File: config.mk
export PLATFORM = asap7
export DESIGN_NAME = pc_sequencer_flat
export DESIGN_NICKNAME = d
export VERILOG_FILES = /design/src/rtl/pc_seq_pkg.sv /design/src/rtl/pc_seq_if.sv /design/src/rtl/pc_seq_fsm.sv /design/src/rtl/pc_sequencer.sv /design/src/flat_wrapper.sv
export SDC_FILE = /design/constraint.sdc
export NUM_CORES = 1
export LEC_CHECK = 0
export CORE_ASPECT_RATIO = 1.4
export CORE_UTILIZATION = 62
export CORNER = BC
export DETAILED_ROUTE_END_ITERATION = 8
export DONT_BUFFER_PORTS = 1
export GPL_TIMING_DRIVEN = 0
export MAX_ROUTING_LAYER = M5
export PLACE_DENSITY_LB_ADDON = 0.1
export SLEW_MARGIN = 20
export SYNTH_ARGS = -nofsm -noshare
export SYNTH_HDL_FRONTEND = slang
export SYNTH_SLANG_ARGS = --single-unit
File: constraint.sdc
# times in ps, capacitances in fF
create_clock -name clk -period 1011 [get_ports clk]
set_input_delay 202.2 -clock clk [delete_from_list [all_inputs] [get_ports clk]]
set_output_delay 202.2 -clock clk [all_outputs]
set_load 2 [all_outputs]
File: src/rtl/pc_seq_pkg.sv
// pc_seq_pkg: shared types and constants for the PC sequencer.
// State encoding, next-PC source select and alignment helper.
package pc_seq_pkg;

  typedef enum logic [1:0] {
    ST_BOOT     = 2'd0,
    ST_FETCH    = 2'd1,
    ST_WAIT     = 2'd2,
    ST_REDIRECT = 2'd3
  } state_t;

  typedef enum logic [2:0] {
    SEL_RESET,
    SEL_HOLD,
    SEL_INC,
    SEL_TARGET,
    SEL_PENDING
  } pc_sel_t;

  localparam int unsigned INSTR_BYTES = 4;
  localparam logic [31:0] DEF_RESET_VECTOR = 32'h0000_0000;

  function automatic logic [31:0] word_align(
    input logic [31:0] a
  );
    return {a[31:2], 2'b00};
  endfunction

endpackage

File: src/rtl/pc_seq_if.sv
// pc_seq_if: pipeline-side bundle of the PC sequencer.
// master drives hazard/redirect/memory status, slave returns PC control.
interface pc_seq_if #(
  parameter int CNT_W = 16
);
  logic [31:0]      pc_out;
  logic             stall;
  logic             branch_taken;
  logic [31:0]      branch_target;
  logic             jump;
  logic [31:0]      jump_target;
  logic             imem_ready;
  logic [31:0]      next_pc;
  logic             imem_req;
  logic             if_id_write;
  logic             if_id_flush;
  logic [CNT_W-1:0] stall_count;

  modport master (
    output pc_out, stall,
    output branch_taken, branch_target,
    output jump, jump_target,
    output imem_ready,
    input  next_pc, imem_req,
    input  if_id_write, if_id_flush,
    input  stall_count
  );

  modport slave (
    input  pc_out, stall,
    input  branch_taken, branch_target,
    input  jump, jump_target,
    input  imem_ready,
    output next_pc, imem_req,
    output if_id_write, if_id_flush,
    output stall_count
  );
endinterface

File: src/rtl/pc_seq_fsm.sv
// pc_seq_fsm: fetch control FSM of the PC sequencer.
// Owns the state register; decodes control and next-PC source.
module pc_seq_fsm
  import pc_seq_pkg::*;
(
  input  logic    clk,
  input  logic    rst_n,
  input  logic    imem_ready,
  input  logic    stall,
  input  logic    redirect,
  output state_t  state,
  output logic    imem_req,
  output logic    if_id_write,
  output logic    if_id_flush,
  output logic    latch_pend,
  output pc_sel_t pc_sel
);

  state_t state_nx;
  logic   boot;
  logic   redir_now;
  logic   redir_late;
  logic   drain_done;
  logic   seq_adv;

  always_ff @(posedge clk or negedge rst_n) begin
    if (!rst_n) state <= ST_BOOT;
    else        state <= state_nx;
  end

  always_comb begin
    state_nx = state;
    unique case (state)
      ST_BOOT: state_nx = ST_FETCH;
      ST_FETCH, ST_WAIT: begin
        if (imem_ready)    state_nx = ST_FETCH;
        else if (redirect) state_nx = ST_REDIRECT;
        else               state_nx = ST_WAIT;
      end
      ST_REDIRECT: begin
        if (imem_ready) state_nx = ST_FETCH;
      end
      default: state_nx = ST_BOOT;
    endcase
  end

  // Mutually exclusive terms; anything else holds the PC.
  assign boot       = (state == ST_BOOT);
  assign redir_now  = !boot && redirect && imem_ready;
  assign redir_late = !boot && redirect && !imem_ready;
  assign drain_done = !boot && !redirect && imem_ready
                    && (state == ST_REDIRECT);
  assign seq_adv    = !boot && !redirect && imem_ready
                    && (state != ST_REDIRECT) && !stall;

  always_comb begin
    imem_req    = 1'b1;
    if_id_write = 1'b0;
    if_id_flush = 1'b0;
    latch_pend  = 1'b0;
    pc_sel      = SEL_HOLD;
    unique case (1'b1)
      boot: begin
        imem_req    = 1'b0;
        if_id_flush = 1'b1;
        pc_sel      = SEL_RESET;
      end
      redir_now: begin
        if_id_flush = 1'b1;
        pc_sel      = SEL_TARGET;
      end
      redir_late: latch_pend = 1'b1;
      drain_done: begin
        if_id_flush = 1'b1;
        pc_sel      = SEL_PENDING;
      end
      seq_adv: begin
        if_id_write = 1'b1;
        pc_sel      = SEL_INC;
      end
      default: ;
    endcase
  end

endmodule

File: src/rtl/pc_sequencer.sv
// pc_sequencer: next-PC selection and IF/ID control for the fetch stage.
// Holds the deferred redirect target and a saturating hold counter.
module pc_sequencer
  import pc_seq_pkg::*;
#(
  parameter logic [31:0] RESET_VECTOR = DEF_RESET_VECTOR,
  parameter int          CNT_W        = 16
) (
  input logic   clk,
  input logic   rst_n,
  pc_seq_if.slave bus
);

  state_t           state;
  pc_sel_t          pc_sel;
  logic             redirect;
  logic             latch_pend;
  logic             hold;
  logic [31:0]      target;
  logic [31:0]      pend_pc;
  logic [31:0]      inc_pc;
  logic [31:0]      next_pc;
  logic [CNT_W-1:0] cnt;

  // Branch wins over jump when both resolve together.
  assign redirect = bus.branch_taken | bus.jump;
  assign target   = word_align(bus.branch_taken ? bus.branch_target
                                                : bus.jump_target);
  assign inc_pc   = bus.pc_out + 32'(INSTR_BYTES);

  pc_seq_fsm u_fsm (
    .clk         (clk),
    .rst_n       (rst_n),
    .imem_ready  (bus.imem_ready),
    .stall       (bus.stall),
    .redirect    (redirect),
    .state       (state),
    .imem_req    (bus.imem_req),
    .if_id_write (bus.if_id_write),
    .if_id_flush (bus.if_id_flush),
    .latch_pend  (latch_pend),
    .pc_sel      (pc_sel)
  );

  always_comb begin
    next_pc = bus.pc_out;
    unique case (pc_sel)
      SEL_RESET:   next_pc = RESET_VECTOR;
      SEL_INC:     next_pc = inc_pc;
      SEL_TARGET:  next_pc = target;
      SEL_PENDING: next_pc = pend_pc;
      default:     next_pc = bus.pc_out;
    endcase
  end

  assign bus.next_pc = next_pc;

  always_ff @(posedge clk or negedge rst_n) begin
    if (!rst_n)          pend_pc <= '0;
    else if (latch_pend) pend_pc <= target;
  end

  assign hold = (state != ST_BOOT) && (next_pc == bus.pc_out);

  always_ff @(posedge clk or negedge rst_n) begin
    if (!rst_n)                  cnt <= '0;
    else if (hold && cnt != '1)  cnt <= cnt + CNT_W'(1);
  end

  assign bus.stall_count = cnt;

endmodule

File: src/flat_wrapper.sv
// flat-port wrapper written by rule: the top's interface ports become plain ports
module pc_sequencer_flat import pc_seq_pkg::*;
#(
  parameter logic [31:0] RESET_VECTOR = DEF_RESET_VECTOR,
  parameter int          CNT_W        = 16
)
  (clk, rst_n, bus_pc_out, bus_stall, bus_branch_taken, bus_branch_target, bus_jump, bus_jump_target, bus_imem_ready, bus_next_pc, bus_imem_req, bus_if_id_write, bus_if_id_flush, bus_stall_count);
  pc_seq_if #(.CNT_W(CNT_W)) bus_i ();
  input logic clk;
  input logic rst_n;
  input wire logic [$bits(bus_i.pc_out)-1:0] bus_pc_out;
  input wire logic [$bits(bus_i.stall)-1:0] bus_stall;
  input wire logic [$bits(bus_i.branch_taken)-1:0] bus_branch_taken;
  input wire logic [$bits(bus_i.branch_target)-1:0] bus_branch_target;
  input wire logic [$bits(bus_i.jump)-1:0] bus_jump;
  input wire logic [$bits(bus_i.jump_target)-1:0] bus_jump_target;
  input wire logic [$bits(bus_i.imem_ready)-1:0] bus_imem_ready;
  output wire logic [$bits(bus_i.next_pc)-1:0] bus_next_pc;
  output wire logic [$bits(bus_i.imem_req)-1:0] bus_imem_req;
  output wire logic [$bits(bus_i.if_id_write)-1:0] bus_if_id_write;
  output wire logic [$bits(bus_i.if_id_flush)-1:0] bus_if_id_flush;
  output wire logic [$bits(bus_i.stall_count)-1:0] bus_stall_count;
  assign bus_i.pc_out = bus_pc_out;
  assign bus_i.stall = bus_stall;
  assign bus_i.branch_taken = bus_branch_taken;
  assign bus_i.branch_target = bus_branch_target;
  assign bus_i.jump = bus_jump;
  assign bus_i.jump_target = bus_jump_target;
  assign bus_i.imem_ready = bus_imem_ready;
  assign bus_next_pc = bus_i.next_pc;
  assign bus_imem_req = bus_i.imem_req;
  assign bus_if_id_write = bus_i.if_id_write;
  assign bus_if_id_flush = bus_i.if_id_flush;
  assign bus_stall_count = bus_i.stall_count;
  pc_sequencer #(.RESET_VECTOR(RESET_VECTOR), .CNT_W(CNT_W)) u_core (.clk(clk), .rst_n(rst_n), .bus(bus_i));
endmodule
# Word-level counts from Yosys, hierarchy flattened
# Cells that the tools add are included.
# op_classes
add_sub_neg	2
n_eq_ne	10
muxes	11
bitwise_logic	1
n_reduce_logical	19
# ops
op	count
32-bit one-hot mux with 4 select lines	1
32-bit by 3-bit adder with 32-bit output, second input constant	1
32-bit == test	1
32-bit 2-to-1 mux	1
16-bit by 1-bit adder with 16-bit output, second input constant	1
16-bit != test, second input constant	1
3-bit one-hot mux with 4 select lines	1
1-bit logical AND	10
3-bit by 2-bit == test with 1-bit output, second input constant	2
2-bit one-hot mux with 3 select lines	1
1-bit 2-to-1 mux	5
2-bit == test, second input constant	2
1-bit logical NOT	4
2-bit 2-to-1 mux	2
2-bit != test, second input constant	2
3-bit == test, second input constant	1
3-bit logical NOT	1
3-bit OR reduction	1
2-bit by 1-bit == test with 1-bit output, second input constant	1
2-bit logical NOT	1
2-bit nonzero test	1
2-bit OR reduction	1
1-bit bitwise OR	1
# word_totals
ff_bits	48
in_bits	102
word_cells	46

# Longest topological paths before layout
# logic_depth
word_depth	12
depth_mapped	13

# By module
# A second synthesis with hierarchy kept.
# hier_totals
hier_cells	676
hier_area_um2	80.832
# by_module_without_submodules
mod	instances	cells_per_inst	area_per_inst_um2
pc_sequencer	1	651	77.828
pc_seq_fsm	1	25	3.003

# Worst setup path before layout
# No wires, ideal clock.
# synth_path
path_type	input-to-output
start	in bus_pc_out[3]
end	out bus_next_pc[25]
t_arrival_ps	388.4
required_time_ps	808.8
path_slack_ps	420.4
cell_stages	7
cell_sequence	BUFx2 -> AND5x1 -> AND4x1 -> BUFx3 -> AND5x1 -> XOR2x2 -> AO221x1
# synth_between
elab_chain_cells	2
# synth_lines
item	line_no	source
start, declared	flat_wrapper.sv:11	input wire logic [$bits(bus_i.pc_out)-1:0] bus_pc_out;
32-bit by 3-bit adder with 32-bit output	pc_sequencer.sv:29	assign inc_pc = bus.pc_out + 32'(INSTR_BYTES);
32-bit one-hot mux with 4 select lines	pc_sequencer.sv:47	unique case (pc_sel)
end, declared	flat_wrapper.sv:18	output wire logic [$bits(bus_i.next_pc)-1:0] bus_next_pc;
# Every way passes these cells.

# Final worst setup path
# Same ends and word-level chain as after synthesis.

==> summary.log <==
qor: status.status completed
qor: worst_setup_path.crit_required 809 ps
qor: pwr.netSwitchingFraction 0.3767
qor: floorplan.die_width 11.54 µm
qor: synthesis.synth_flop_cell DFFASRHQNx1
qor: timing.worst_rel_slew_slack 0.8216
qor: clock_tree.resized_cells_post_cts 0
qor: worst_setup_path.critPathMaxFanout 10
qor: timing.max_clock_freq 1631 MHz
qor: clock_tree.postCtsSetupBuffers 0
qor: synthesis.netlist.top_cell.by_area DFFASRHQNx1
qor: place.portBuffers 0
qor: pwr.comb_power_share 0.412
qor: timing.slew_worst_pin 57.10 ps
qor: drt.wl_cell 2.681 µm
qor: pwr.share_of_total_power_in_sequential_cells 0.374
qor: floorplan.floorplan.initialDensity 0.6286
qor: grt.groute.usage.overall 0.1899
qor: finish.share_of_cells_above_drive_strength_1 0.3548
qor: pwr.cellInternalPower 0.1246 mW
qor: timing.timing.final.hold_violations 0
qor: synthesis.synth.yosys.seq_area_share 0.2302
qor: drt.route.antenna.remaining_nets 0
qor: floorplan.chipHeight 15.36 µm
qor: timing.rsz0062_at_grt false
qor: worst_setup_path.critical_path.cell_chain BUFx2 -> AND5x1 -> AND4x1 -> BUFx3 -> AND5x1 -> XOR2x2 -> AO221x1
qor: timing.timing.clock.skew 3.703 ps
qor: drt.viasPerCell 8.344
qor: finish.antenna_cells 0
qor: pwr.clock_power_share 0.214
qor: pwr.p_leak 49.83 nW
qor: drt.wl 2174 µm
qor: synthesis.yosysWarningCount 1
qor: floorplan.die_area 177.3 µm²
qor: worst_setup_path.cp_top_family simple AND/OR/NAND/NOR gates
qor: clock_tree.cts-buffers-inserted 5
qor: worst_setup_path.worst_r2r_startpoint u_core.u_fsm.state[1]$_DFFE_PN0P_
qor: synthesis.synth.ff_latch_count 48
qor: synthesis.postSynthAreaPerCell 0.1201 µm²
qor: drt.num_vias 6767
qor: synthesis.synth_async_sr_flop_share 1.000
qor: synthesis.synth.most_common_cell AND2x2
qor: drt.drt_iter0_drc 137
qor: timing.max_slew_violation_total_from_the_final_report 0
qor: grt.grt_start_max_net_pins 49
qor: timing.final_layout_setup_total_negative_slack 0 ps
qor: drt.dr.pass1.iters 4
qor: clock_tree.clk_pin_slew 22 ps
qor: worst_setup_path.cp_slowest_stage_delay 49 ps
qor: synthesis.synth_commonest_cells 75 x AND2x2, 63 x INVx1, 51 x AOI21x1
qor: worst_setup_path.crit_top_cell AND5x1
qor: worst_setup_path.worst_setup_ep_type output port
qor: clock_tree.clk_latency 46 ps
qor: finish.syn_to_final_growth 7.305%
qor: clock_tree.cts_max_path_buffers 2
qor: min_path.hold_crit_start u_core.pend_pc[2]$_DFFE_PN0P_
qor: pwr.vdd_drop_max 0.001035 V
qor: synthesis.synthDominantCellAreaShare 0.2302
qor: run.drv.max_cap_violation_count 0
qor: synthesis.netlist_top_cells_area DFFASRHQNx1 23%, AND2x2 8.3%, AOI21x1 7.5%
qor: min_path.hold_path.class reg2reg
qor: worst_setup_path.cp_data_arrival_time 411 ps
qor: finish.final_core_util 0.6745
qor: worst_setup_path.critical_path_cell_with_the_highest_stage_delay AND5x1
qor: floorplan.io_pins 153
qor: clock_tree.post_cts_hold_buffer_count 0
qor: worst_setup_path.setup.worst_path.class in2out
qor: place.gp_congestion 0.6992
qor: timing.period_minus_slack 613.2 ps
qor: floorplan.core_area 125.7 µm²
qor: grt.grt_pass1_wl 3249 µm
qor: synthesis.synth.cell_area 79.04 µm²
qor: worst_setup_path.crit_buf_inv 2
qor: pwr.total_switching_power 0.07530 mW
qor: place.place.detailed.hpwl 1764 µm
qor: clock_tree.cts-root-buf BUFx4
qor: finish.finalNetCount 814
qor: timing.period_share 0.6065
qor: clock_tree.cts_tree done
qor: pwr.cellPowerDensity 2357 mW/mm²
qor: floorplan.rows 49
qor: clock_tree.clock_sink_count 48
qor: timing.finalSetupViolations 0
qor: worst_setup_path.critPathLaunchType input port
qor: grt.overflow 0
qor: synthesis.syn_inst 658
qor: worst_setup_path.crit_start bus_pc_out[3]
qor: synthesis.synth.lib_cells_used.distinct 45
qor: clock_tree.h-tree-depth 2
qor: grt.first_global_vias 6268
qor: drt.post-route-drc-count 0
[power groups by stage]
stage | registers [mW] | clock network (mW) | logic, mW
after floorplan | 0.0761 | 0 | 0.0726
after global placement | 0.0765 | 0 | 0.0806
final | 0.0748 | 0.0429 | 0.0823
after global routing | 0.0751 | 0.0452 | 0.0851
after CTS | 0.0748 | 0.0432 | 0.0816
after detailed placement | 0.0767 | 0 | 0.0814
[stage by stage]
step | area [µm²] | power (mW) | hold WS (ps) | std cells | worst slack (ps)
final | 84.81 | 0.1999 | 39.84 | 811 | 397.8
after global routing | 84.81 | 0.2054 | 40.62 | 811 | 394.6
after CTS | 84.81 | 0.1996 | 39.54 | 811 | 400.4
after detailed placement | 83.95 | 0.1581 | 39.40 | 803 | 400.5
after global placement | 83.95 | 0.1571 | 38.61 | 803 | 401.6
after floorplan | 81.09 | 0.1487 | 37.26 | 705 | 420.4
[area by class of cell]
class / instances / area [µm²]
multi-input combinational: 489 / 53.30
clock buffer: 6 / 0.6853
tap: 98 / 2.858
inverter: 66 / 2.931
clock inverter: 2 / 0.1750
buffer: 54 / 4.564
sequential: 48 / 18.20
tie: 48 / 2.100
fill: 743 / 40.93
[routing by layer]
layer  up-vias  global-route usage  wire length, µm
M7           -                   -                0
M6           0                   -                0
M5           0             0.04742              129
M4         122             0.05197              279
M3         600              0.3317             1148
M2        3618              0.2732              616
M1        2427                   -                -
[cells by family (layout without fill, tap and decap cells)]
kind of cell              count (synthesis)  after routing  share of synthesized area
and+or+nand+nor                         256            256                     0.3055
AOI/OAI and AO/OA                       207            207                     0.3153
buffers and inverters                   120            128                    0.09482
DFF                                      48             48                     0.2302
xor gates and xnor gates                 26             26                    0.05368
other                                     1             48                  0.0005534
[final timing paths]
path                                                               end  slack, ps  cells after the start
worst max-delay path                                   bus_next_pc[25]        398                      7
worst min-delay path                     u_core.pend_pc[2]$_DFFE_PN0P_         40                      1
worst max register to register   u_core.bus.stall_count[0]$_DFFE_PN0P_        648                     12
worst min register to register           u_core.pend_pc[2]$_DFFE_PN0P_         40                      1
max in group asynchronous               u_core.pend_pc[18]$_DFFE_PN0P_        854                      0
min in group asynchronous       u_core.bus.stall_count[15]$_DFFE_PN0P_        137                      0
[cells in the final DEF (no fill, tap or decap), types with 6 or more instances in the layout]
master	synthesis	routed
AND2x2	75	75
AND3x1	34	34
AND4x1	38	38
AND5x1	17	17
AO21x1	35	35
AO221x1	6	6
AO22x1	6	6
AO32x1	6	6
AOI21x1	51	51
BUFx2	37	37
BUFx3	10	10
BUFx6f	6	6
DFFASRHQNx1	48	48
INVx1	63	63
NAND2x1	16	16
NOR2x1	20	20
OA211x2	9	9
OA21x2	35	35
OA22x2	19	19
OAI21x1	12	12
OAI22x1	8	8
OR2x2	16	16
OR3x1	20	20
OR4x1	9	9
TIEHIx1	1	48
XNOR2x2	16	16
[sequential cells by signal (all words and copies together), names as in the netlist]
| name | count |
|---|---|
| u_core.pend_pc | 30 |
| u_core.u_fsm.state | 2 |
| u_core.bus.stall_count | 16 |
(Power assumes the default switching activity.)
